[src/rtl/cordic_iter_ctrl.sv]
// Sequencer for the shared iterative CORDIC vectoring datapath: handshakes one
// operand in, steps the micro-rotation counter, strobes post-correction and holds the result.
module cordic_iter_ctrl #(
  parameter int N_ITER  = 14,
  parameter int SHIFT_W = 4
) (
  input  logic               clk,
  input  logic               reset,
  input  logic               in_valid,
  output logic               in_ready,
  input  logic [2:0]         quadrant_in,
  output logic               dp_load,
  output logic               dp_iter_en,
  output logic [SHIFT_W-1:0] dp_shift,
  output logic [SHIFT_W-1:0] dp_atan_addr,
  output logic               dp_post_en,
  output logic [2:0]         quadrant_out,
  output logic               out_valid,
  input  logic               out_ready,
  output logic               busy,
  output logic               err_quadrant
);

  typedef enum logic [1:0] {IDLE, ITER, POST, DONE} state_t;

  localparam logic [SHIFT_W-1:0] LAST_ITER = SHIFT_W'(N_ITER - 1);

  state_t             state_reg, state_next;
  logic [SHIFT_W-1:0] iter_reg, iter_next;
  logic [2:0]         quad_reg, quad_next;
  logic               err_reg, err_next;
  logic               acc;
  logic               quad_legal;

  always_ff @(posedge clk) begin
    if (reset) begin
      state_reg <= IDLE;
      iter_reg  <= '0;
      quad_reg  <= 3'd1;
      err_reg   <= 1'b0;
    end else begin
      state_reg <= state_next;
      iter_reg  <= iter_next;
      quad_reg  <= quad_next;
      err_reg   <= err_next;
    end
  end

  assign quad_legal = (quadrant_in >= 3'd1) && (quadrant_in <= 3'd4);

  always_comb begin
    state_next   = state_reg;
    iter_next    = iter_reg;
    quad_next    = quad_reg;
    err_next     = err_reg;
    dp_iter_en   = 1'b0;
    dp_shift     = '0;
    dp_post_en   = 1'b0;
    out_valid    = 1'b0;

    in_ready = !reset && ((state_reg == IDLE) || ((state_reg == DONE) && out_ready));
    acc      = in_valid && in_ready;
    dp_load  = acc;

    // Illegal codes still start an operation but are folded to quadrant 1.
    if (acc) begin
      quad_next = quad_legal ? quadrant_in : 3'd1;
      err_next  = err_reg || !quad_legal;
    end

    case (state_reg)
      IDLE: begin
        if (acc) begin
          state_next = ITER;
          iter_next  = '0;
        end
      end
      ITER: begin
        dp_iter_en = 1'b1;
        dp_shift   = iter_reg;
        if (iter_reg == LAST_ITER) begin
          state_next = POST;
          iter_next  = '0;
        end else begin
          iter_next = iter_reg + SHIFT_W'(1);
        end
      end
      POST: begin
        dp_post_en = 1'b1;
        state_next = DONE;
      end
      DONE: begin
        out_valid = 1'b1;
        if (out_ready) begin
          state_next = acc ? ITER : IDLE;
          iter_next  = '0;
        end
      end
      default: state_next = IDLE;
    endcase

    busy         = (state_reg != IDLE);
    quadrant_out = quad_reg;
    err_quadrant = err_reg;

    // Every output reads zero while reset is held, even the registered ones.
    if (reset) begin
      dp_iter_en   = 1'b0;
      dp_shift     = '0;
      dp_post_en   = 1'b0;
      out_valid    = 1'b0;
      busy         = 1'b0;
      quadrant_out = 3'd0;
      err_quadrant = 1'b0;
    end
  end

  assign dp_atan_addr = dp_shift;

endmodule

[config.mk]
export PLATFORM = ihp-sg13g2
export DESIGN_NAME = cordic_iter_ctrl
export DESIGN_NICKNAME = d
export VERILOG_FILES = /design/src/rtl/cordic_iter_ctrl.sv
export SDC_FILE = /design/constraint.sdc
export NUM_CORES = 1
export LEC_CHECK = 0
export ABC_AREA = 1
export BUFFER_PORTS_ARGS = -buffer_cell sg13g2_buf_2
export CORE_AREA = 18 18 81 84
export DETAILED_ROUTE_END_ITERATION = 12
export DIE_AREA = 0 0 99 102
export GPL_ROUTABILITY_DRIVEN = 0
export HOLD_SLACK_MARGIN = 0.03
export PLACE_DENSITY = 0.63
export REMOVE_ABC_BUFFERS = 1
export SYNTH_ARGS = -nofsm -noshare
export SYNTH_HDL_FRONTEND = slang
export SYNTH_SLANG_ARGS = --single-unit
[constraint.sdc]
create_clock -name clk -period 1 [get_ports clk]
set_input_delay 0.1 -clock clk [delete_from_list [all_inputs] [get_ports clk]]
set_output_delay 0.1 -clock clk [all_outputs]
set_load 0.05 [all_outputs]
==> flow_summary_export.csv, run 1 <==
group,metric,value,unit
yosys,synthCells,91,
floorplan,effective_utilization_at_floorplan,0.296,
yosys,synth_top_flop_cell,"dfrbpq_1",
cells_and_area,final_design_area_no_fill,1810,sq um
pwr,share_clk_of_total_power,0.109,
sta,setup_total_negative_slack,0,ps
floorplan,dieHeight,102,um
yosys,synth.avg_cell_area,13.1,sq um
pwr,combPwrFrac,0.396,
cts,number_of_clock_sinks,10,
placement,place_ws,37.4,ps
routing,route.metal3.wl,1.19,mm
setup_path,critPathMaxFanout,4,
pwr,switching_share,0.328,
sta,worstMarginPinSlew,165,ps
sta,period_needed,988,ps
setup_path,timing.critical_path.to_type,"register",
yosys,synthTopCellsByCount,"13 x nand2_1, 11 x nor2_1, 10 x a21oi_1, 10 x dfrbpq_1, 9 x inv_1",
floorplan,ioPinCount,25,
pwr,power.sequential.fraction,0.494,
setup_path,cp_slowest_cell,"dfrbpq_2",
sta,timing.final.hold_violations,0,
floorplan,die-area,10100,sq um
yosys,synth_cell_type_count,19,
placement,buffer_ports.inserted,24,
sta,slew-limit-headroom,0.934,
sta,post-route-period-util,0.988,
sta,worst_hold_margin,131,ps
floorplan,coreArea,4010,sq um
setup_path,critical-path-top-cell-by-count,"nand2_2",
cts,cts-hold-fix-buffers,0,
yosys,synth_top_cell_area_share,0.412,
sta,postLayoutSetupSlackWorst,11.8,ps
sta,setup_viol,0,
cells_and_area,utilization,0.451,
outcome,run_status,"finished, final reports clean",
yosys,mappedNetlistArea,1190,sq um
global_route,grt.total_usage,0.0364,
global_route,global_route.overflow_total,0,
yosys,synth_most_common_cell,"nand2_1",
pwr,power.net_switching,425,uW
global_route,grt_max_degree,9,
setup_path,cp-start-kind,"register",
routing,routed_wl,2.55,mm
sta,fin_skew,0.471,ps
setup_path,arrival,1030,ps
cells_and_area,number_of_flip_flops_under_the_largest_register_name,4,
cts,clock_latency,160,ps
pwr,internal_power,870,uW
pwr,ir_drop,0.00992,V
cts,clock-root-buffer,"buf_2",
yosys,yosys_warnings,1,
pwr,cellPowerDensity,716,nW/um^2
pwr,power_leakage,148,nW
global_route,grt_antenna_before_repair,0,
yosys,netlist.top_cell.by_area,"dfrbpq_1",
placement,place_hpwl,1.99,mm
floorplan,fp-row-count,17,
cells_and_area,area_growth_syn_to_layout,52.1,%
sta,pins_over_their_fanout_limit,0,
sta,timing.final.max_slew_violations,0,
yosys,seq_area_frac_synth,0.412,
placement,placement.cell_area,1480,sq um
setup_path,cp.required,1050,ps
floorplan,tap_cells,0,
routing,routed_via_density,4.84,
hold_path,hold_path_class,"primary input to register",
global_route,grt_pass1_wl,4.02,mm
setup_path,path_cells,"buf_1, xnor2_1, nand3_1, buf_2, nand2_2, nand2_2, nand2_1, a21oi_2",
cts,clock_transition_at_path_regs,60,ps
setup_path,setup.reg_to_reg.worst_slack,10,ps
routing,routedWlPerCell,18.1,um
cts,clock_path_buffers,2,
cts,tritoncts,"built",
routing,drcViolationCount,0,
placement,place_inst,127,
setup_path,cpLargestDelayFamily,"simple AND/OR/NAND/NOR gates",
routing,wl_metal2,1.27,mm
setup_path,cp_slowest_stage_delay,220,ps
pwr,total_power_consumption,1.29,mW
setup_path,crit_type,"register to register",
yosys,number_of_synthesized_register_bits,10,
sta,rsz0062_at_grt,"yes",
routing,dr_wl_metal4,98,um
floorplan,die_width,99,um
routing,antenna_violating_nets_post_route,0,
flow_run,drv.max_cap_violation_count,0,
global_route,grt_pass1_vias,704,
cells_and_area,fin_nets,150,
routing,detail_route.first_pass.iterations,4,
cells_and_area,layout-drive-gt1-share,0.383,
cells_and_area,number_of_diodes_added_for_antenna_fixing,0,
cts,tritoncts.num_buffers,3,
setup_path,critPathBufInv,2,
routing,routed-via-count,683,
cts,cts-htree-levels,1,
cells_and_area,finalNonFillerCells,141,
sta,max_freq,1010,MHz
routing,drt_iter0_drc,44,
yosys,synth.top_cells.by_area,"dfrbpq_1 41%, nand2_1 7.9%, a21oi_1 7.6%",
==> worst paths after layout <==
| path | startpoint | end | depth (start not counted) |
|---|---|---|---|
| worst max-delay path | state_reg[0]$_SDFFE_PP0P_ | iter_reg[2]$_SDFFE_PP0P_ | 8 |
| worst min-delay path | quadrant_in[1] | quad_reg[1]$_SDFFE_PP0P_ | 3 |
| worst max register to register | state_reg[0]$_SDFFE_PP0P_ | iter_reg[2]$_SDFFE_PP0P_ | 8 |
| worst min register to register | err_reg$_SDFFE_PP0P_ | err_reg$_SDFFE_PP0P_ | 2 |
==> repair_timing <==
| item | 4_1_cts | 5_1_grt |
|---|---|---|
| gates resized for setup | 27 | 15 |
| pin swaps | 3 | 6 |
| setup endpoints to repair | 9 | 16 |
| setup buffers | 4 | 7 |
==> logic make-up (layout without fill, tap and decap cells) <==
family,Yosys count,in the layout,share of synthesized area
other,1,10,0.00611
AND/OR/NAND/NOR,45,45,0.319
flip-flops,10,10,0.412
AO/OA/AOI/OAI,15,15,0.119
buffers and inverters,17,58,0.107
XOR/XNOR,3,3,0.0366
==> power by group through the flow <==
stage               Sequential, mW  Combinational [mW]  Clock (mW)
floorplan                    0.647               0.262           0
global placement             0.642               0.391           0
detailed placement           0.643               0.392           0
CTS                          0.636               0.431       0.149
global route                 0.643               0.564       0.167
finish                       0.640               0.513       0.141
==> routing by layer <==
layer   global-route usage  part of all wire  vias up
Metal1                   -                 -      382
Metal2              0.0837              0.50      287
Metal4                   0             0.038        0
Metal5                   0                 0        -
Metal3              0.0635              0.47       14
==> layout make-up <==
type	instances	area (sq um)
flip-flops and latches	10	494
multi-input cells	63	619
clock buffers	3	27.2
repair buffers	44	515
fillers	262	2200
inverters	11	79.8
tie cells	10	72.6
==> cell usage in the layout, fill, tap and decap left out <==
cell	n
nor2_2	9
dfrbpq_2	2
o21ai_1	4
inv_1	6
a21oi_1	8
inv_2	2
nand3_1	3
xnor2_1	3
buf_8	10
dfrbpq_1	8
nor2_1	4
a21oi_2	3
nor3_2	2
nand2_1	12
nor3_1	4
tiehi	10
buf_1	19
inv_4	3
buf_4	1
nor2b_2	2
nor2b_1	6
nand2_2	3
buf_2	17
==> worst register-to-register path, delay by kind of cell, from the launching register on <==
kind	cells	stage delay [ps]
AND/OR/NAND/NOR	4	310
flip-flops	1	220
buffers and inverters	2	210
XOR/XNOR	1	80
AO/OA/AOI/OAI	1	60
Power figures use the tool's default switching activity.
==> run 2: changes to the inputs <==
--- a/config.mk
+++ b/config.mk
@@ -12,7 +12,7 @@
 export DIE_AREA = 0 0 99 102
 export GPL_ROUTABILITY_DRIVEN = 0
 export HOLD_SLACK_MARGIN = 0.03
-export PLACE_DENSITY = 0.63
+export PLACE_DENSITY_LB_ADDON = 0.2
 export REMOVE_ABC_BUFFERS = 1
 export SYNTH_ARGS = -nofsm -noshare
 export SYNTH_HDL_FRONTEND = slang
==> flow_summary_export.csv, run 2 (synthesis gave the netlist of run 1 again) <==
group,metric,value,unit
routing,drt_iter0_drc,31,
routing,detail_route.first_pass.iterations,4,
cells_and_area,ff_latch_area,494,sq um
global_route,grt_antenna_before_repair,0,
pwr,ir_drop,0.00517,V
sta,max_freq,1020,MHz
routing,routed_via_density,4.80,
floorplan,dieHeight,102,um
setup_path,path_cells,"inv_4, nor2_2, inv_2, nor2_2, inv_4, nor2_2, buf_8",
floorplan,coreArea,4010,sq um
cells_and_area,fillers,262,
setup_path,arrival,880,ps
setup_path,timing.critical_path.to_type,"primary output",
global_route,grt_max_degree,9,
setup_path,crit_type,"register to primary output",
cts,tritoncts,"built",
cells_and_area,utilization,0.433,
sta,worstMarginPinSlew,138,ps
routing,routedWlPerCell,18.8,um
cells_and_area,fin_nets,146,
sta,worst_hold_margin,131,ps
cells_and_area,final_design_area_no_fill,1740,sq um
sta,period_needed,981,ps
sta,setup_viol,0,
pwr,total_power_consumption,1.24,mW
sta,timing.final.max_slew_violations,0,
routing,route.metal3.wl,1.12,mm
setup_path,cpLargestDelayFamily,"simple AND/OR/NAND/NOR gates",
routing,routed_wl,2.57,mm
sta,timing.final.hold_violations,0,
cts,cts-htree-levels,1,
placement,placement.cell_area,1490,sq um
cells_and_area,number_of_diodes_added_for_antenna_fixing,0,
floorplan,tap_cells,0,
cells_and_area,layout-drive-gt1-share,0.350,
global_route,grt_pass1_wl,4.21,mm
cells_and_area,final_common_cell,"buf_2",
sta,pins_over_their_fanout_limit,0,
floorplan,effective_utilization_at_floorplan,0.296,
cells_and_area,number_of_flip_flops_under_the_largest_register_name,4,
floorplan,ioPinCount,25,
global_route,grt_util_metal3,0.0557,
cts,number_of_clock_sinks,10,
setup_path,critical-path-top-cell-by-count,"nor2_2",
sta,slew-limit-headroom,0.945,
global_route,grt.total_usage,0.0386,
cts,tritoncts.num_buffers,3,
routing,drcViolationCount,0,
sta,fin_skew,1.41,ps
cts,clock_transition_at_path_regs,60,ps
hold_path,hold_path_class,"primary input to register",
floorplan,fp-row-count,17,
routing,wl_metal2,1.45,mm
cells_and_area,multiInputGateArea,586,sq um
setup_path,critPathMaxFanout,4,
placement,buffer_ports.inserted,24,
routing,routed-via-count,657,
global_route,gr-max-usage-layer,"Metal2",
sta,rsz0062_at_grt,"yes",
pwr,power_leakage,152,nW
setup_path,setup.reg_to_reg.worst_slack,110,ps
sta,post-route-period-util,0.981,
setup_path,cp_slowest_stage_delay,230,ps
global_route,gr-usage-metal4,0,
cts,clock_path_buffers,2,
cts,cts-hold-fix-buffers,0,
outcome,run_status,"finished, final reports clean",
floorplan,die_width,99,um
cts,clock_latency,160,ps
floorplan,die-area,10100,sq um
global_route,groute.layer.metal2.usage,0.103,
global_route,global_route.overflow_total,0,
sta,setup_total_negative_slack,0,ps
cts,clock-root-buffer,"buf_2",
setup_path,critPathBufInv,4,
routing,antenna_violating_nets_post_route,0,
global_route,grt_pass1_vias,669,
setup_path,cp_slowest_cell,"dfrbpq_2",
setup_path,cp-start-kind,"register",
flow_run,drv.max_cap_violation_count,0,
routing,dr_wl_metal4,2,um
setup_path,cp.required,900,ps
cells_and_area,area_growth_syn_to_layout,46.1,%
placement,place_hpwl,2.00,mm
pwr,cellPowerDensity,716,nW/um^2
cells_and_area,mostFrequentLayoutCells,"19 x buf_2, 14 x buf_1, 13 x nand2_1",
==> run 2: changes by cell type in the layout (fill, tap and decap cells not counted), sizes merged <==
cell / before / now
buf: 47 / 43
==> run 2: where the power goes <==
part,switching (mW),internal [mW]
Clock,0.0842,0.0598
Combinational,0.290,0.166
Sequential,0.0320,0.610
==> run 2: metrics by stage <==
step           worst slack [ps]  instances
6_report                   19.4        137
5_1_grt                   -52.6        137
4_1_cts                   -3.06        135
3_5_place_dp               34.4        128
3_3_place_gp               32.7        128
2_1_floorplan              -684         94
==> run 2: path summary, 6_finish.rpt <==
check / start / end / depth (start not counted)
setup / recovery: state_reg[0]$_SDFFE_PP0P_ / dp_shift[1] / 7
hold / removal: quadrant_in[1] / quad_reg[1]$_SDFFE_PP0P_ / 3
setup reg to reg: state_reg[0]$_SDFFE_PP0P_ / iter_reg[2]$_SDFFE_PP0P_ / 8
hold reg to reg: err_reg$_SDFFE_PP0P_ / err_reg$_SDFFE_PP0P_ / 2
==> run 2: layout make-up <==
type,instances,share of cell area
multi-input combinational,63,0.338
clock buffer,3,0.0157
sequential,10,0.284
timing repair buffer,40,0.273
inverter,11,0.0481
tie,10,0.0418
==> run 2: what timing repair did <==
action                     CTS  global route
cloned                       0             0
setup buffers                4             2
gates resized for setup     31             2
setup endpoints to repair   10             9
pin swaps                    3             3
==> run 2: worst min-delay path: stages <==
cell and delay [ps]:
buf_2 70, nand2_1 40, o21ai_1 50
==> run 2: layer usage <==
metal,vias to the layer above,share of wire
Metal1,374,-
Metal2,281,0.56
Metal3,2,0.44
Metal4,0,0.00078
Metal5,-,0
==> run 3: changes to the inputs <==
==> constraint.sdc (replaced) <==
create_clock -name clk -period 1 [get_ports clk]
set_input_delay 0.2 -clock clk [delete_from_list [all_inputs] [get_ports clk]]
set_output_delay 0.2 -clock clk [all_outputs]
set_load 0.05 [all_outputs]
==> flow_summary_export.csv, run 3 (synthesis gave the netlist of run 1 again) <==
group,metric,value,unit
outcome,run_status,"finished with violations",
outcome,violated_checks,"negative setup slack",
sta,timing.final.hold_violations,0,
setup_path,timing.critical_path.to_type,"primary output",
cts,clock-root-buffer,"buf_2",
setup_path,cp-start-kind,"register",
sta,max_freq,914,MHz
sta,timing.final.max_slew_violations,0,
sta,setup_viol,17,
pwr,power_leakage,144,nW
cts,number_of_clock_sinks,10,
sta,period_needed,1090,ps
sta,postLayoutSetupSlackWorst,-94.4,ps
global_route,grt_max_degree,9,
setup_path,critPathMaxFanout,4,
placement,place_hpwl,2.15,mm
routing,drt_iter0_drc,57,
cells_and_area,final_common_cell,"buf_2",
floorplan,ioPinCount,25,
pwr,combPwrFrac,0.428,
cells_and_area,layout-drive-gt1-share,0.431,
routing,routed_wl,2.88,mm
setup_path,arrival,890,ps
global_route,grt.total_usage,0.0407,
cells_and_area,number_of_diodes_added_for_antenna_fixing,0,
setup_path,cp_slowest_stage_delay,210,ps
hold_path,hold_path_class,"primary input to register",
setup_path,reg2regPathDepth,11,
pwr,cellPowerDensity,718,nW/um^2
floorplan,tap_cells,0,
setup_path,crit_type,"register to primary output",
routing,routedWlPerCell,20.0,um
sta,worstMarginPinSlew,173,ps
placement,buffer_ports.inserted,24,
cts,cts-htree-levels,1,
flow_run,drv.max_cap_violation_count,0,
global_route,grt_pass1_wl,4.47,mm
floorplan,fp-row-count,17,
setup_path,cp_slowest_cell,"dfrbpq_2",
setup_path,worstReg2RegEnd,"iter_reg[2]$_SDFFE_PP0P_",
setup_path,path_cells,"buf_2, inv_4, nor2_2, nor2_1, nand3_1, inv_2, buf_8",
cts,tritoncts.num_buffers,3,
pwr,switching_share,0.325,
hold_path,min_to,"quad_reg[1]$_SDFFE_PP0P_",
pwr,power.net_switching,443,uW
sta,worst_hold_margin,231,ps
routing,detail_route.first_pass.iterations,4,
routing,routed_via_density,4.94,
floorplan,die-area,10100,sq um
cts,tritoncts,"built",
floorplan,coreArea,4010,sq um
sta,pins_over_their_fanout_limit,0,
cts,cts-hold-fix-buffers,0,
cells_and_area,final_design_area_no_fill,1900,sq um
sta,post-route-period-util,1.09,
setup_path,cp.required,800,ps
cells_and_area,number_of_flip_flops_under_the_largest_register_name,4,
global_route,global_route.overflow_total,0,
hold_path,hold_depth,3,
pwr,power.sequential.fraction,0.465,
sta,fin_skew,11.5,ps
global_route,grt_antenna_before_repair,0,
setup_path,timing.rr.start,"state_reg[1]$_SDFFE_PP0P_",
floorplan,dieHeight,102,um
cts,clock_transition_at_path_regs,70,ps
placement,placement.cell_area,1520,sq um
floorplan,effective_utilization_at_floorplan,0.296,
pwr,share_clk_of_total_power,0.107,
pwr,internal_power,921,uW
sta,rsz0062_at_grt,"yes",
routing,routed-via-count,711,
cts,clock_path_buffers,2,
floorplan,die_width,99,um
setup_path,setup.reg_to_reg.worst_slack,-50,ps
cts,clock_latency,160,ps
global_route,grt_pass1_vias,727,
pwr,ir_drop,0.00510,V
routing,antenna_violating_nets_post_route,0,
routing,drcViolationCount,0,
cells_and_area,mostFrequentLayoutCells,"20 x buf_2, 14 x buf_1, 13 x nand2_1, 13 x buf_8, 10 x tiehi",
hold_path,min_from,"quadrant_in[1]",
cells_and_area,fin_nets,153,
cells_and_area,area_growth_syn_to_layout,59.7,%
sta,slew-limit-headroom,0.931,
==> run 3: cell types whose count changed in the layout (fill, tap and decap cells not counted), sizes merged <==
cell	previous run	this run
buf	43	50
==> run 3: how the worst max path moves through the flow <==
stage / end / startpoint
finish: dp_load / state_reg[1]$_SDFFE_PP0P_
global route: dp_load / state_reg[1]$_SDFFE_PP0P_
floorplan: dp_atan_addr[2] / state_reg[0]$_SDFFE_PP0P_
detailed placement: dp_shift[0] / state_reg[1]$_SDFFE_PP0P_
CTS: dp_shift[0] / state_reg[0]$_SDFFE_PP0P_
global placement: dp_shift[0] / state_reg[1]$_SDFFE_PP0P_
==> run 3: worst max-delay path, delay by kind of cell, from the launching register on <==
family | cells | cell delay [ps]
flip-flops | 1 | 210
AND/OR/NAND/NOR | 3 | 210
buffers and inverters | 4 | 310
==> run 3: power by group through the flow <==
stage               Clock [mW]  Combinational [mW]  Sequential [mW]
global placement             0               0.415            0.641
CTS                      0.156               0.507            0.632
finish                   0.145               0.584            0.635
floorplan                    0               0.262            0.647
detailed placement           0               0.414            0.642
global route             0.169               0.631            0.639
==> run 3: metal layers <==
layer / global-route usage / up-vias / routed length, um
Metal1: - / 386 / -
Metal2: 0.0997 / 316 / 1610
Metal3: 0.0661 / 9 / 1250
Metal4: 0 / 0 / 21
Metal5: 0 / - / 0
==> run 3: timing repair <==
action                                  in CTS  in global routing
gates cloned                                 0                  0
setup buffers                                6                  5
pin swaps                                    4                  5
resized for setup                           37                 16
endpoints found under the setup margin      12                 23
==> run 3: area by class of cell <==
| class | instances | area (sq um) |
|---|---|---|
| tie cells | 10 | 72.6 |
| flip-flops and latches | 10 | 494 |
| clock buffers | 3 | 27.2 |
| inverters | 11 | 76.2 |
| fillers | 262 | 2110 |
| multi-input cells | 63 | 622 |
| repair buffers | 47 | 606 |
==> run 3: through the flow <==
stage | setup TNS [ps] | cells | setup WS [ps] | util | power [mW]
floorplan | -6390 | 94 | -784 | - | 0.909
global placement | 0 | 132 | 11.5 | 0.378 | 1.06
detailed placement | -69.0 | 132 | -16.7 | 0.378 | 1.06
CTS | -785 | 140 | -102 | 0.446 | 1.29
global route | -2260 | 144 | -173 | 0.473 | 1.44
finish | -829 | 144 | -94.4 | 0.473 | 1.36
